`config.mk`:
```
export PLATFORM = asap7
export DESIGN_NAME = imem_loader_flat
export DESIGN_NICKNAME = d
export VERILOG_FILES = /design/src/rtl/imem_loader_if.sv /design/src/rtl/imem_loader.sv /design/src/flat_wrapper.sv
export SDC_FILE = /design/constraint.sdc
export NUM_CORES = 1
export LEC_CHECK = 0
export BUFFER_PORTS_ARGS = -buffer_cell BUFx2_ASAP7_75t_R
export CAP_MARGIN = 30
export CORE_MARGIN = 3
export CORE_UTILIZATION = 35
export CORNER = BC
export DETAILED_ROUTE_END_ITERATION = 12
export SYNTH_ARGS = -nofsm -noshare
export SYNTH_HDL_FRONTEND = slang
export SYNTH_SLANG_ARGS = --single-unit
export TNS_END_PERCENT = 5
```
`constraint.sdc`:
```
# times in ps, capacitances in fF
create_clock -name clk -period 270 [get_ports clk]
set_input_delay 27 -clock clk [delete_from_list [all_inputs] [get_ports clk]]
set_output_delay 27 -clock clk [all_outputs]
set_load 5 [all_outputs]
```
`src/rtl/imem_loader_if.sv`:
```
// Byte-stream input and instruction-memory write port of the program loader.
//   byte_valid/byte_data/byte_ready : producer -> loader byte handshake
//   mem_we/mem_addr/mem_wdata       : loader -> instruction memory write port
// master = byte producer / memory side, slave = the loader.
interface imem_loader_if;
  logic        byte_valid;
  logic [7:0]  byte_data;
  logic        byte_ready;
  logic        mem_we;
  logic [31:0] mem_addr;
  logic [31:0] mem_wdata;

  modport master (
    output byte_valid, byte_data,
    input  byte_ready, mem_we, mem_addr, mem_wdata
  );

  modport slave (
    input  byte_valid, byte_data,
    output byte_ready, mem_we, mem_addr, mem_wdata
  );
endinterface

```
`src/rtl/imem_loader.sv`:
```
// Run-time program loader for the instruction memory.
// Assembles 4 streamed bytes into one 32-bit instruction word and writes the
// words to consecutive word addresses from word 0, holding the CPU meanwhile.
//   clk, rst_n  : clock, asynchronous active-low reset
//   start       : request a load of word_count words (sampled in IDLE)
//   abort       : cancel the load in progress
//   word_count  : number of words, 0 .. 2^ADDR_WIDTH valid
//   bus         : byte handshake in, memory write port out
//   cpu_hold    : CPU stalled while loading/writing
//   busy        : loader not idle
//   done        : one-cycle pulse after the final write
//   err         : sticky, set by a start with an oversized word_count
module imem_loader #(
  parameter int unsigned ADDR_WIDTH = 10,
  parameter bit          BIG_ENDIAN = 1'b1
) (
  input  logic                  clk,
  input  logic                  rst_n,
  input  logic                  start,
  input  logic                  abort,
  input  logic [ADDR_WIDTH:0]   word_count,
  imem_loader_if.slave          bus,
  output logic                  cpu_hold,
  output logic                  busy,
  output logic                  done,
  output logic                  err
);

  localparam int unsigned CW = ADDR_WIDTH + 1;
  localparam logic [ADDR_WIDTH:0] DEPTH = {1'b1, {ADDR_WIDTH{1'b0}}};

  typedef enum logic [1:0] {IDLE, LOAD, WRITE, DONE} state_t;

  state_t              state;
  logic [1:0]          byte_idx;
  logic [ADDR_WIDTH:0] word_idx;
  logic [ADDR_WIDTH:0] count;
  logic [ADDR_WIDTH:0] word_idx_nxt;
  logic [31:0]         asm_word;
  logic [31:0]         merged;
  logic [1:0]          lane;

  // Assembly register with the incoming byte dropped into its lane.
  always_comb begin
    lane   = BIG_ENDIAN ? (2'd3 - byte_idx) : byte_idx;
    merged = asm_word;
    merged[{lane, 3'b000} +: 8] = bus.byte_data;
  end

  assign word_idx_nxt = word_idx + CW'(1);

  // Control FSM; every output is registered from the state being entered.
  always_ff @(posedge clk or negedge rst_n) begin
    if (!rst_n) begin
      state          <= IDLE;
      byte_idx       <= 2'd0;
      word_idx       <= '0;
      count          <= '0;
      asm_word       <= 32'd0;
      bus.byte_ready <= 1'b0;
      bus.mem_we     <= 1'b0;
      bus.mem_addr   <= 32'd0;
      bus.mem_wdata  <= 32'd0;
      cpu_hold       <= 1'b0;
      busy           <= 1'b0;
      done           <= 1'b0;
      err            <= 1'b0;
    end else begin
      bus.mem_we <= 1'b0;
      done       <= 1'b0;
      unique case (state)
        IDLE: begin
          if (start) begin
            if (word_count == '0) begin
              state <= DONE;
              busy  <= 1'b1;
              done  <= 1'b1;
            end else if (word_count <= DEPTH) begin
              state          <= LOAD;
              count          <= word_count;
              byte_idx       <= 2'd0;
              word_idx       <= '0;
              err            <= 1'b0;
              bus.byte_ready <= 1'b1;
              cpu_hold       <= 1'b1;
              busy           <= 1'b1;
            end else begin
              err <= 1'b1;
            end
          end
        end

        LOAD: begin
          // Abort wins over a byte presented in the same cycle.
          if (abort) begin
            state          <= IDLE;
            byte_idx       <= 2'd0;
            bus.byte_ready <= 1'b0;
            cpu_hold       <= 1'b0;
            busy           <= 1'b0;
          end else if (bus.byte_valid) begin
            asm_word <= merged;
            byte_idx <= byte_idx + 2'd1;
            if (byte_idx == 2'd3) begin
              state          <= WRITE;
              bus.byte_ready <= 1'b0;
              bus.mem_we     <= 1'b1;
              bus.mem_addr   <= 32'(word_idx) << 2;
              bus.mem_wdata  <= merged;
            end
          end
        end

        WRITE: begin
          word_idx <= word_idx_nxt;
          if (abort) begin
            state    <= IDLE;
            cpu_hold <= 1'b0;
            busy     <= 1'b0;
          end else if (word_idx_nxt == count) begin
            state    <= DONE;
            cpu_hold <= 1'b0;
            done     <= 1'b1;
          end else begin
            state          <= LOAD;
            bus.byte_ready <= 1'b1;
          end
        end

        DONE: begin
          state <= IDLE;
          busy  <= 1'b0;
        end

        default: state <= IDLE;
      endcase
    end
  end

endmodule

```
`src/flat_wrapper.sv`:
```
// flat-port wrapper written by rule: the top's interface ports become plain ports
module imem_loader_flat 
#(
  parameter int unsigned ADDR_WIDTH = 10,
  parameter bit          BIG_ENDIAN = 1'b1
)
  (clk, rst_n, start, abort, word_count, cpu_hold, busy, done, err, bus_byte_valid, bus_byte_data, bus_byte_ready, bus_mem_we, bus_mem_addr, bus_mem_wdata);
  imem_loader_if bus_i ();
  input  logic clk;
  input  logic rst_n;
  input  logic start;
  input  logic abort;
  input  logic [ADDR_WIDTH:0] word_count;
  output logic cpu_hold;
  output logic busy;
  output logic done;
  output logic err;
  input wire logic [$bits(bus_i.byte_valid)-1:0] bus_byte_valid;
  input wire logic [$bits(bus_i.byte_data)-1:0] bus_byte_data;
  output wire logic [$bits(bus_i.byte_ready)-1:0] bus_byte_ready;
  output wire logic [$bits(bus_i.mem_we)-1:0] bus_mem_we;
  output wire logic [$bits(bus_i.mem_addr)-1:0] bus_mem_addr;
  output wire logic [$bits(bus_i.mem_wdata)-1:0] bus_mem_wdata;
  assign bus_i.byte_valid = bus_byte_valid;
  assign bus_i.byte_data = bus_byte_data;
  assign bus_byte_ready = bus_i.byte_ready;
  assign bus_mem_we = bus_i.mem_we;
  assign bus_mem_addr = bus_i.mem_addr;
  assign bus_mem_wdata = bus_i.mem_wdata;
  imem_loader #(.ADDR_WIDTH(ADDR_WIDTH), .BIG_ENDIAN(BIG_ENDIAN)) u_core (.clk(clk), .rst_n(rst_n), .start(start), .abort(abort), .word_count(word_count), .bus(bus_i), .cpu_hold(cpu_hold), .busy(busy), .done(done), .err(err));
endmodule
```
# Word-level counts from Yosys, hierarchy flattened
# Cells that the tools add are included.
[word_totals]
register_bits = 107
latch_bits = 0
ramBits = 0
rom_bits = 0
in_bits = 24
output_inout_bits = 70
word_cells = 100
n_memories = 0
[op_classes]
n_addsub = 4
multipliers = 0
div_mod_pow = 0
n_lt_le_gt_ge = 1
eq_ne = 16
shift = 2
n_mux = 46
bitwise_logic = 2
reduce_logical = 16
[op_table]
columns = ["op", "count"]
rows = [
  ["$mux 11", 3],
  ["$bwmux 32", 1],
  ["$shift 8x7->32 const A", 1],
  ["$shiftx 8x7->32", 1],
  ["$mux 2", 13],
  ["$mux 1", 22],
  ["$pmux 11 s2", 1],
  ["$reduce_and 4->1", 4],
  ["$add 11x1->11 const B", 1],
  ["$eq 11x11->1", 1],
  ["$le 11x11->1 const B", 1],
  ["$logic_not 11->1", 1],
  ["$ne 2x2->1 const B", 5],
  ["$pmux 1 s3", 3],
  ["$reduce_and 3->1", 3],
  ["$pmux 2 s4", 1],
  ["$reduce_and 8->1", 1],
  ["$neg 5->7", 1],
  ["$eq 2x2->1 const B", 3],
  ["$ne 3x2->1 const B", 2],
  ["$reduce_and 6->1", 1],
  ["$reduce_and 5->1", 1],
  ["$ne 2x1->1 const B", 2],
  ["$pmux 2 s2", 1],
  ["11 further kinds", 13],
]

# Longest topological paths before layout
# Gate-level depths: netlist of run 1.
[logic_depth]
depth_word = 5
mapped_depth = 8
mapped_depth_nobuf = 6

# Least setup slack after synthesis of run 1
# Ideal clock, no wire load.
[synth_path]
kind = "register to register"
from = "register u_core.word_idx[1]"
to = "register u_core.cpu_hold"
setup_time_ps = 5.2
arrival_time_ps = 236.7
required_time_ps = 264.8
path_slack_ps = 28.1
stages_incl_launch_ff = 9
path_buffers = 2
synth_period_minus_slack_ps = 241.9
path_cell_list = "DFFASRHQNx1 > BUFx12f > OR5x1 > BUFx6f > OR4x1 > XNOR2x1 > OR5x1 > OA211x2 > OR2x6"
[synth_via]
elab_chain_len = 4
[synth_rtl]
columns = ["item", "line_no", "text"]
rows = [
  ["start: declaration", "imem_loader.sv:36", "logic [ADDR_WIDTH:0] word_idx;"],
  ["start signal: assignment", "imem_loader.sv:115", "word_idx <= word_idx_nxt;"],
  ["$add 11x1->11", "imem_loader.sv:50", "assign word_idx_nxt = word_idx + CW'(1);"],
  ["$eq 11x11->1", "imem_loader.sv:120", "end else if (word_idx_nxt == count) begin"],
  ["$ne 3x2->1 (no line)", "-", ""],
  ["$reduce_and 6->1 (no line)", "-", ""],
  ["end signal: assignment", "imem_loader.sv:64", "cpu_hold <= 1'b0;"],
  ["end signal: assignment", "imem_loader.sv:118", "cpu_hold <= 1'b0;"],
  ["end signal: assignment", "imem_loader.sv:122", "cpu_hold <= 1'b0;"],
  ["end: declaration", "imem_loader.sv:23", "output logic cpu_hold,"],
]
# No other way between the ends.
# A chain may end at the register's enable or synchronous reset.

# Worst setup path in the final report of run 1
[layout_path]
from = "register u_core.word_idx[4]"
to = "register u_core.done"
[layout_via]
elab_chain_len = 5
[layout_rtl]
columns = ["item", "line_no", "text"]
rows = [
  ["$add 11x1->11", "imem_loader.sv:50", ""],
  ["$eq 11x11->1", "imem_loader.sv:120", ""],
  ["$mux 1", "imem_loader.sv:120", ""],
  ["$mux 1", "imem_loader.sv:116", "if (abort) begin"],
  ["$pmux 1 s2", "imem_loader.sv:71", "unique case (state)"],
  ["end signal: assignment", "imem_loader.sv:70", "done <= 1'b0;"],
  ["end signal: assignment", "imem_loader.sv:77", "done <= 1'b1;"],
  ["end signal: assignment", "imem_loader.sv:123", "done <= 1'b1;"],
  ["end: declaration", "imem_loader.sv:25", "output logic done,"],
]
# No other way between the ends.

==> flow_summary.toml, run 1 <==
[status]
status = "complete, no violations"

[logic_synthesis]
synthDistinctLibCells = 37
avgSynthCellArea_sq_um = 0.144
synth_seq_cells = 99
synth_largest_area_cell = "DFFASRHQNx1"
synth_top_area_share = 0.495
synth_area_leaders = "DFFASRHQNx1 49%, OA21x2 7.3%, NAND2x1 5.9%"
synth_cells = 527
yosysWarnings = 1
yosysSeqAreaShare = 0.495
netlist_area_sq_um = 75.9

[setup_path]
arrival_ps = 289
worstPathCellList = "OR5x1, NOR2x1, XNOR2x2, AND5x1, AND5x1, OA21x2"
r2r-start = "u_core.word_idx[4]$_DFFE_PN0P_"
crit_path_frequent_cell = "AND5x1"
regToRegEndpoint = "u_core.done$_DFF_PN0_"
slowest_stage = "OR5x1"
slowest_delay_ps = 60
setup.reg_to_reg.worst_slack_ps = 20
cp-end-kind = "flip-flop"
ff2ff_path_depth = 6
start_kind = "flip-flop"
path_class = "reg2reg"
path_max_fanout = 9
required_ps = 309

[global_route]
grt_overflow = 0
grt_pass1_wl_um = 2580
grt_use_total = 0.0468
grt_pass1_vias = 4673
grt_max_degree = 46

[placement]
dp_hpwl_um = 1290
dpl_cell_area_sq_um = 86.7
port_buffers = 72
routabilityCongestion = 0.546

[timing]
rsz0062_at_grt = "no"
holdWs_ps = 3.94
hold_viol = 0
drv_slew = 0
setup-tns-final_ps = 0
finalSetupViolCount = 0
slew_headroom = 0.662
fmax_mhz = 4000
fin_skew_ps = 3.97
tightest_slew_ps = 108
min_period_ps = 250
period_share = 0.925

[layout]
finish.utilization = 0.436
layout.nets = 751
final_area_sq_um = 91.7
area_growth_syn_to_layout_pct = 20.8
num_antenna_cells = 0
regArea_sq_um = 37.5
fill_cells = 1069
multi_input_area_sq_um = 30.7
drive_above_1_share = 0.316

[route]
ant_nets = 0
via_per_inst = 6.10
drc_errors = 0
drt_iter0_markers = 146
wl_um = 1670
wl_per_cell_um = 1.99
num_vias = 5114
dr.pass1.iters = 4

[floorplanning]
row_count = 53
fp.dieH_um = 20.7
dieArea_sq_um = 429
core_area_sq_um = 210
die-width_um = 20.7
top_level_ports = 94
start_util = 0.361

[pwr]
power.density_mw_per_mm2 = 27900
ir_worst_vdd_mv = 5.87
p_leak_nw = 46.4
finalPower_mw = 2.55

[min_path]
hp-start = "bus_byte_data[4]"
hold_path_class = "in2reg"
whs_endpoint = "u_core.bus.mem_wdata[4]$_DFFE_PN0P_"
min_path_cells = 4

[clock_network]
cts_max_level = 3
cts_root_buf = "BUFx4"
cts_buffer_depth = 2
clock_latency_ps = 51
cts-buffers-inserted = 9
cts_sinks = 99
cts_tree = "done"
ctsResizeCount = 0
path_clk_slew_ps = 25

[flow_run]
max-cap-violations = 0
## how the worst max path moves through the flow
stage	from	end	slack [ps]	cells past startpoint
finish	u_core.word_idx[4]$_DFFE_PN0P_	u_core.done$_DFF_PN0_	20	6
global route	u_core.word_idx[4]$_DFFE_PN0P_	u_core.done$_DFF_PN0_	15	6
CTS	u_core.word_idx[4]$_DFFE_PN0P_	u_core.done$_DFF_PN0_	22	6
detailed placement	u_core.word_idx[4]$_DFFE_PN0P_	u_core.done$_DFF_PN0_	27	6
global placement	u_core.word_idx[4]$_DFFE_PN0P_	u_core.done$_DFF_PN0_	30	6
floorplan	u_core.word_idx[1]$_DFFE_PN0P_	u_core.cpu_hold$_DFFE_PN0P_	28	8
## flip-flops by register name, summed over array words and instances, names as in the netlist
name	flops
u_core.cpu_hold	1
u_core.busy	1
u_core.bus.byte_ready	1
u_core.count	11
u_core.bus.mem_wdata	32
u_core.bus.mem_addr	11
u_core.bus.mem_we	1
u_core.err	1
u_core.word_idx	11
u_core.byte_idx	2
u_core.state	2
u_core.asm_word	24
u_core.done	1
## cells in the mapped netlist
cell type / instances
AND5x1: 3
NOR2x1: 35
INVx1: 75
NAND3x1: 2
AO211x2: 1
OR2x6: 1
OAI21x1: 13
AO21x1: 47
TIEHIx1: 1
OR2x2: 5
BUFx3: 1
XNOR2x2: 10
OA211x2: 4
AO31x2: 1
AOI22x1: 1
BUFx12f: 1
OR4x2: 1
OA21x2: 54
OR4x1: 5
XNOR2x1: 2
XOR2x2: 7
NAND2x1: 51
AOI21x1: 7
AO32x1: 2
OR3x2: 1
AND2x2: 6
TIELOx1: 1
AND4x1: 5
BUFx2: 46
AND3x1: 15
BUFx6f: 4
DFFASRHQNx1: 99
OR5x1: 4
AOI211x1: 1
NOR3x1: 3
OAI22x1: 5
OR3x1: 7
## layer usage
layer	track usage	routed length [um]	share of wire
M7	0	0	0
M4	0.0217	169	0.10
M5	0.0136	52	0.031
M3	0.0915	796	0.48
M6	0	0	0
M2	0.102	651	0.39
## cells by family (layout without fill, tap and decap cells)
family | after synthesis | in the layout | share of synthesized area
other | 2 | 120 | 0.00115
AOI/OAI and AO/OA | 136 | 136 | 0.187
buffers and inverters | 127 | 214 | 0.0997
xor gates and xnor gates | 19 | 19 | 0.0405
DFF | 99 | 99 | 0.495
and+or+nand+nor | 144 | 144 | 0.177
## per-stage QoR
stage | worst slack, ps | cells
final | 20.2 | 838
after detailed placement | 26.6 | 788
after global routing | 15.1 | 838
after global placement | 29.8 | 788
after CTS | 21.9 | 838
after floorplan | 28.1 | 645
## placed cells by master (no fill, tap or decap), drive strengths merged, types with 6 or more instances in the layout
master,netlist,routed
NOR2,35,35
TIEHI,1,99
OA21,54,54
AOI21,7,7
AND3,15,15
AO21,47,47
XOR2,7,7
OAI21,13,13
BUF,52,132
NAND2,51,51
TIELO,1,21
OR2,6,6
AND2,6,6
INV,75,78
DFFASRHQN,99,99
XNOR2,12,12
OR3,8,8
OR4,6,6
## where the power goes
part / internal (mW) / switching (mW) / leakage [nW] / total [mW]
clock: 0.106 / 0.221 / 1.34 / 0.327
combinational: 0.580 / 0.679 / 34.0 / 1.26
sequential: 0.822 / 0.147 / 11.1 / 0.968
total: 1.51 / 1.05 / 46.4 / 2.55
## worst max-delay path: cells and delay by family (launching register included)
family          cells  cell delay, ps
compound gates      1              17
simple gates        4             148
xor+xnor            1              25
flops               1              46
## repair_timing
item                                   in CTS  in global routing
endpoints found under the hold margin      73                  0
hold buffers                               34                  0
setup buffers                               0                  0
## layout make-up
class                           count  share of cell area
Clock inverter                      7              0.0173
Inverter                           75              0.0359
Timing Repair Buffer              123               0.102
Tie cell                          120              0.0572
Multi-Input combinational cell    299               0.335
Clock buffer                        9              0.0100
Tap cell                          106              0.0337
Sequential cell                    99               0.409
Power figures use the tool's default switching activity.
==> run 2: changes to the inputs <==
--- a/config.mk
+++ b/config.mk
@@ -11,6 +11,8 @@
 export CORE_UTILIZATION = 35
 export CORNER = BC
 export DETAILED_ROUTE_END_ITERATION = 12
+export RECOVER_POWER = 50
+export REMOVE_ABC_BUFFERS = 1
 export SYNTH_ARGS = -nofsm -noshare
 export SYNTH_HDL_FRONTEND = slang
 export SYNTH_SLANG_ARGS = --single-unit
==> run 2 against run 1 <==
Against the previous run:
- the flow now finishes with violations (hold timing)
- register-to-register slack worse by 4 ps
- global-route usage shrank 0.11 points
- sequential share of layout area is 0.052 points lower
- clock skew up 0.26 ps
- non-clock buffer count increased by 5
- core utilization rose by 0.056 points
- clock power rose by 2%
- critical path type unchanged
- critical endpoint unchanged
- largest cell class unchanged
- highest routed layer unchanged
==> flow_summary.toml, run 2 (synthesis gave the netlist of run 1 again) <==
[route]
wl_um = 1630
wl_m3_um = 780
dr_wl_m4_um = 184
dr.pass1.iters = 2
drt_iter0_markers = 125
wl_m2_um = 623
via_per_inst = 6.05
num_vias = 5103
wl_per_cell_um = 1.93
drc_errors = 0
ant_nets = 0

[timing]
period_share = 0.940
min_period_ps = 254
hold_viol = 1
fmax_mhz = 3940
tightest_slew_ps = 137
slew_headroom = 0.571
drv_slew = 0
fin_skew_ps = 4.22
rsz0062_at_grt = "no"
holdWs_ps = -1.21
finalSetupViolCount = 0

[global_route]
grt_use_total = 0.0458
grt_pass1_wl_um = 2540
grt_max_degree = 37
grt_pass1_vias = 4794
grt_overflow = 0

[clock_network]
path_clk_slew_ps = 23
cts_sinks = 99
clock_latency_ps = 51
cts_buffer_depth = 2
cts_root_buf = "BUFx4"
cts_tree = "done"
cts_max_level = 3
cts-buffers-inserted = 9
ctsResizeCount = 0

[layout]
finish.utilization = 0.437
layout_common_cells = "107 x BUFx2, 99 x DFFASRHQNx1, 99 x TIEHIx1"
drive_above_1_share = 0.320
fin_cells = 843
num_antenna_cells = 0
largest_reg_flops = 32
layout.nets = 756
layout_commonest_cell = "BUFx2"
area_growth_syn_to_layout_pct = 21.0
regMostFlops = "u_core.bus.mem_wdata"
reg.largest.list = "u_core.bus.mem_wdata: 32 flops, u_core.asm_word: 24 flops"

[floorplanning]
start_util = 0.361
row_count = 53
fp.dieH_um = 20.7
top_level_ports = 94
dieArea_sq_um = 429
die-width_um = 20.7
core_area_sq_um = 210

[pwr]
ir_worst_vdd_mv = 6.93
power.density_mw_per_mm2 = 28000
p_leak_nw = 47.0

[setup_path]
startpoint = "u_core.word_idx[4]$_DFFE_PN0P_"
ff2ff_path_depth = 6
required_ps = 307
start_kind = "flip-flop"
arrival_ps = 291
cp-end-kind = "flip-flop"
r2r-start = "u_core.word_idx[4]$_DFFE_PN0P_"
path_class = "reg2reg"
path_max_fanout = 10

[placement]
placed_cells = 795
dp_hpwl_um = 1290
port_buffers = 72
routabilityCongestion = 0.534

[flow_run]
max-cap-violations = 0

[status]
status = "complete, but fails checks"
violations = "hold timing"

[min_path]
hold_path_class = "in2async"
run 2: what timing repair did:
action,4_1_cts,5_1_grt
setup buffers,0,0
hold endpoints to repair,76,0
hold buffers,32,0
run 2: path summary, 6_finish.rpt:
path                                                             to  slack [ps]
worst max register to register                u_core.done$_DFF_PN0_          16
max in group asynchronous               u_core.count[0]$_DFFE_PN0P_         164
min in group clk                    u_core.asm_word[19]$_DFFE_PN0P_           3
worst min register to register  u_core.bus.mem_wdata[1]$_DFFE_PN0P_          38
worst max-delay path                          u_core.done$_DFF_PN0_          16
worst min-delay path                u_core.asm_word[17]$_DFFE_PN0P_          -1
run 2: layout make-up:
cell class                      count  area [sq um]
Multi-Input combinational cell    299          30.7
Fill cell                        1072           118
Clock inverter                      6          1.05
Tie cell                          120          5.25
Sequential cell                    99          37.5
Clock buffer                       10          1.15
Timing Repair Buffer              128          9.75
Inverter                           75          3.30
Tap cell                          106          3.09
run 2: per-layer routing:
metal  up-vias  share of wire  track usage
M6           0              0            0
M1        1966              -            -
M5           0          0.025       0.0101
M7           -              0            0
M2        2872           0.38       0.0948
M4          45           0.11       0.0264
M3         220           0.48       0.0919
run 2: report_power, final:
part / internal, mW / total [mW] / switching [mW] / leakage [nW]
Combinational: 0.585 / 1.27 / 0.682 / 34.5
Sequential: 0.822 / 0.971 / 0.148 / 11.1
Clock: 0.126 / 0.335 / 0.209 / 1.46
Total: 1.53 / 2.57 / 1.04 / 47.0
run 2: worst max-delay path, stage by stage (launching register included):
cell and delay (ps):
DFFASRHQNx1 45, OR5x1 62, NOR2x1 28, XNOR2x2 25
AND5x1 30, AND5x1 31, OA21x2 17
run 2: stage by stage:
step | power (mW) | hold slack, ps | setup slack, ps | cell area (sq um) | setup TNS [ps]
after floorplan | 1.97 | 10.1 | -147 | 76.7 | -4894
after global placement | 2.25 | 37.9 | 23.7 | 87.4 | 0
after detailed placement | 2.26 | 38.3 | 22.7 | 87.4 | 0
after CTS | 2.60 | 2.01 | 17.7 | 91.9 | 0
after global routing | 2.67 | 0.460 | 10.6 | 91.8 | 0
final | 2.57 | -1.21 | 16.1 | 91.8 | 0
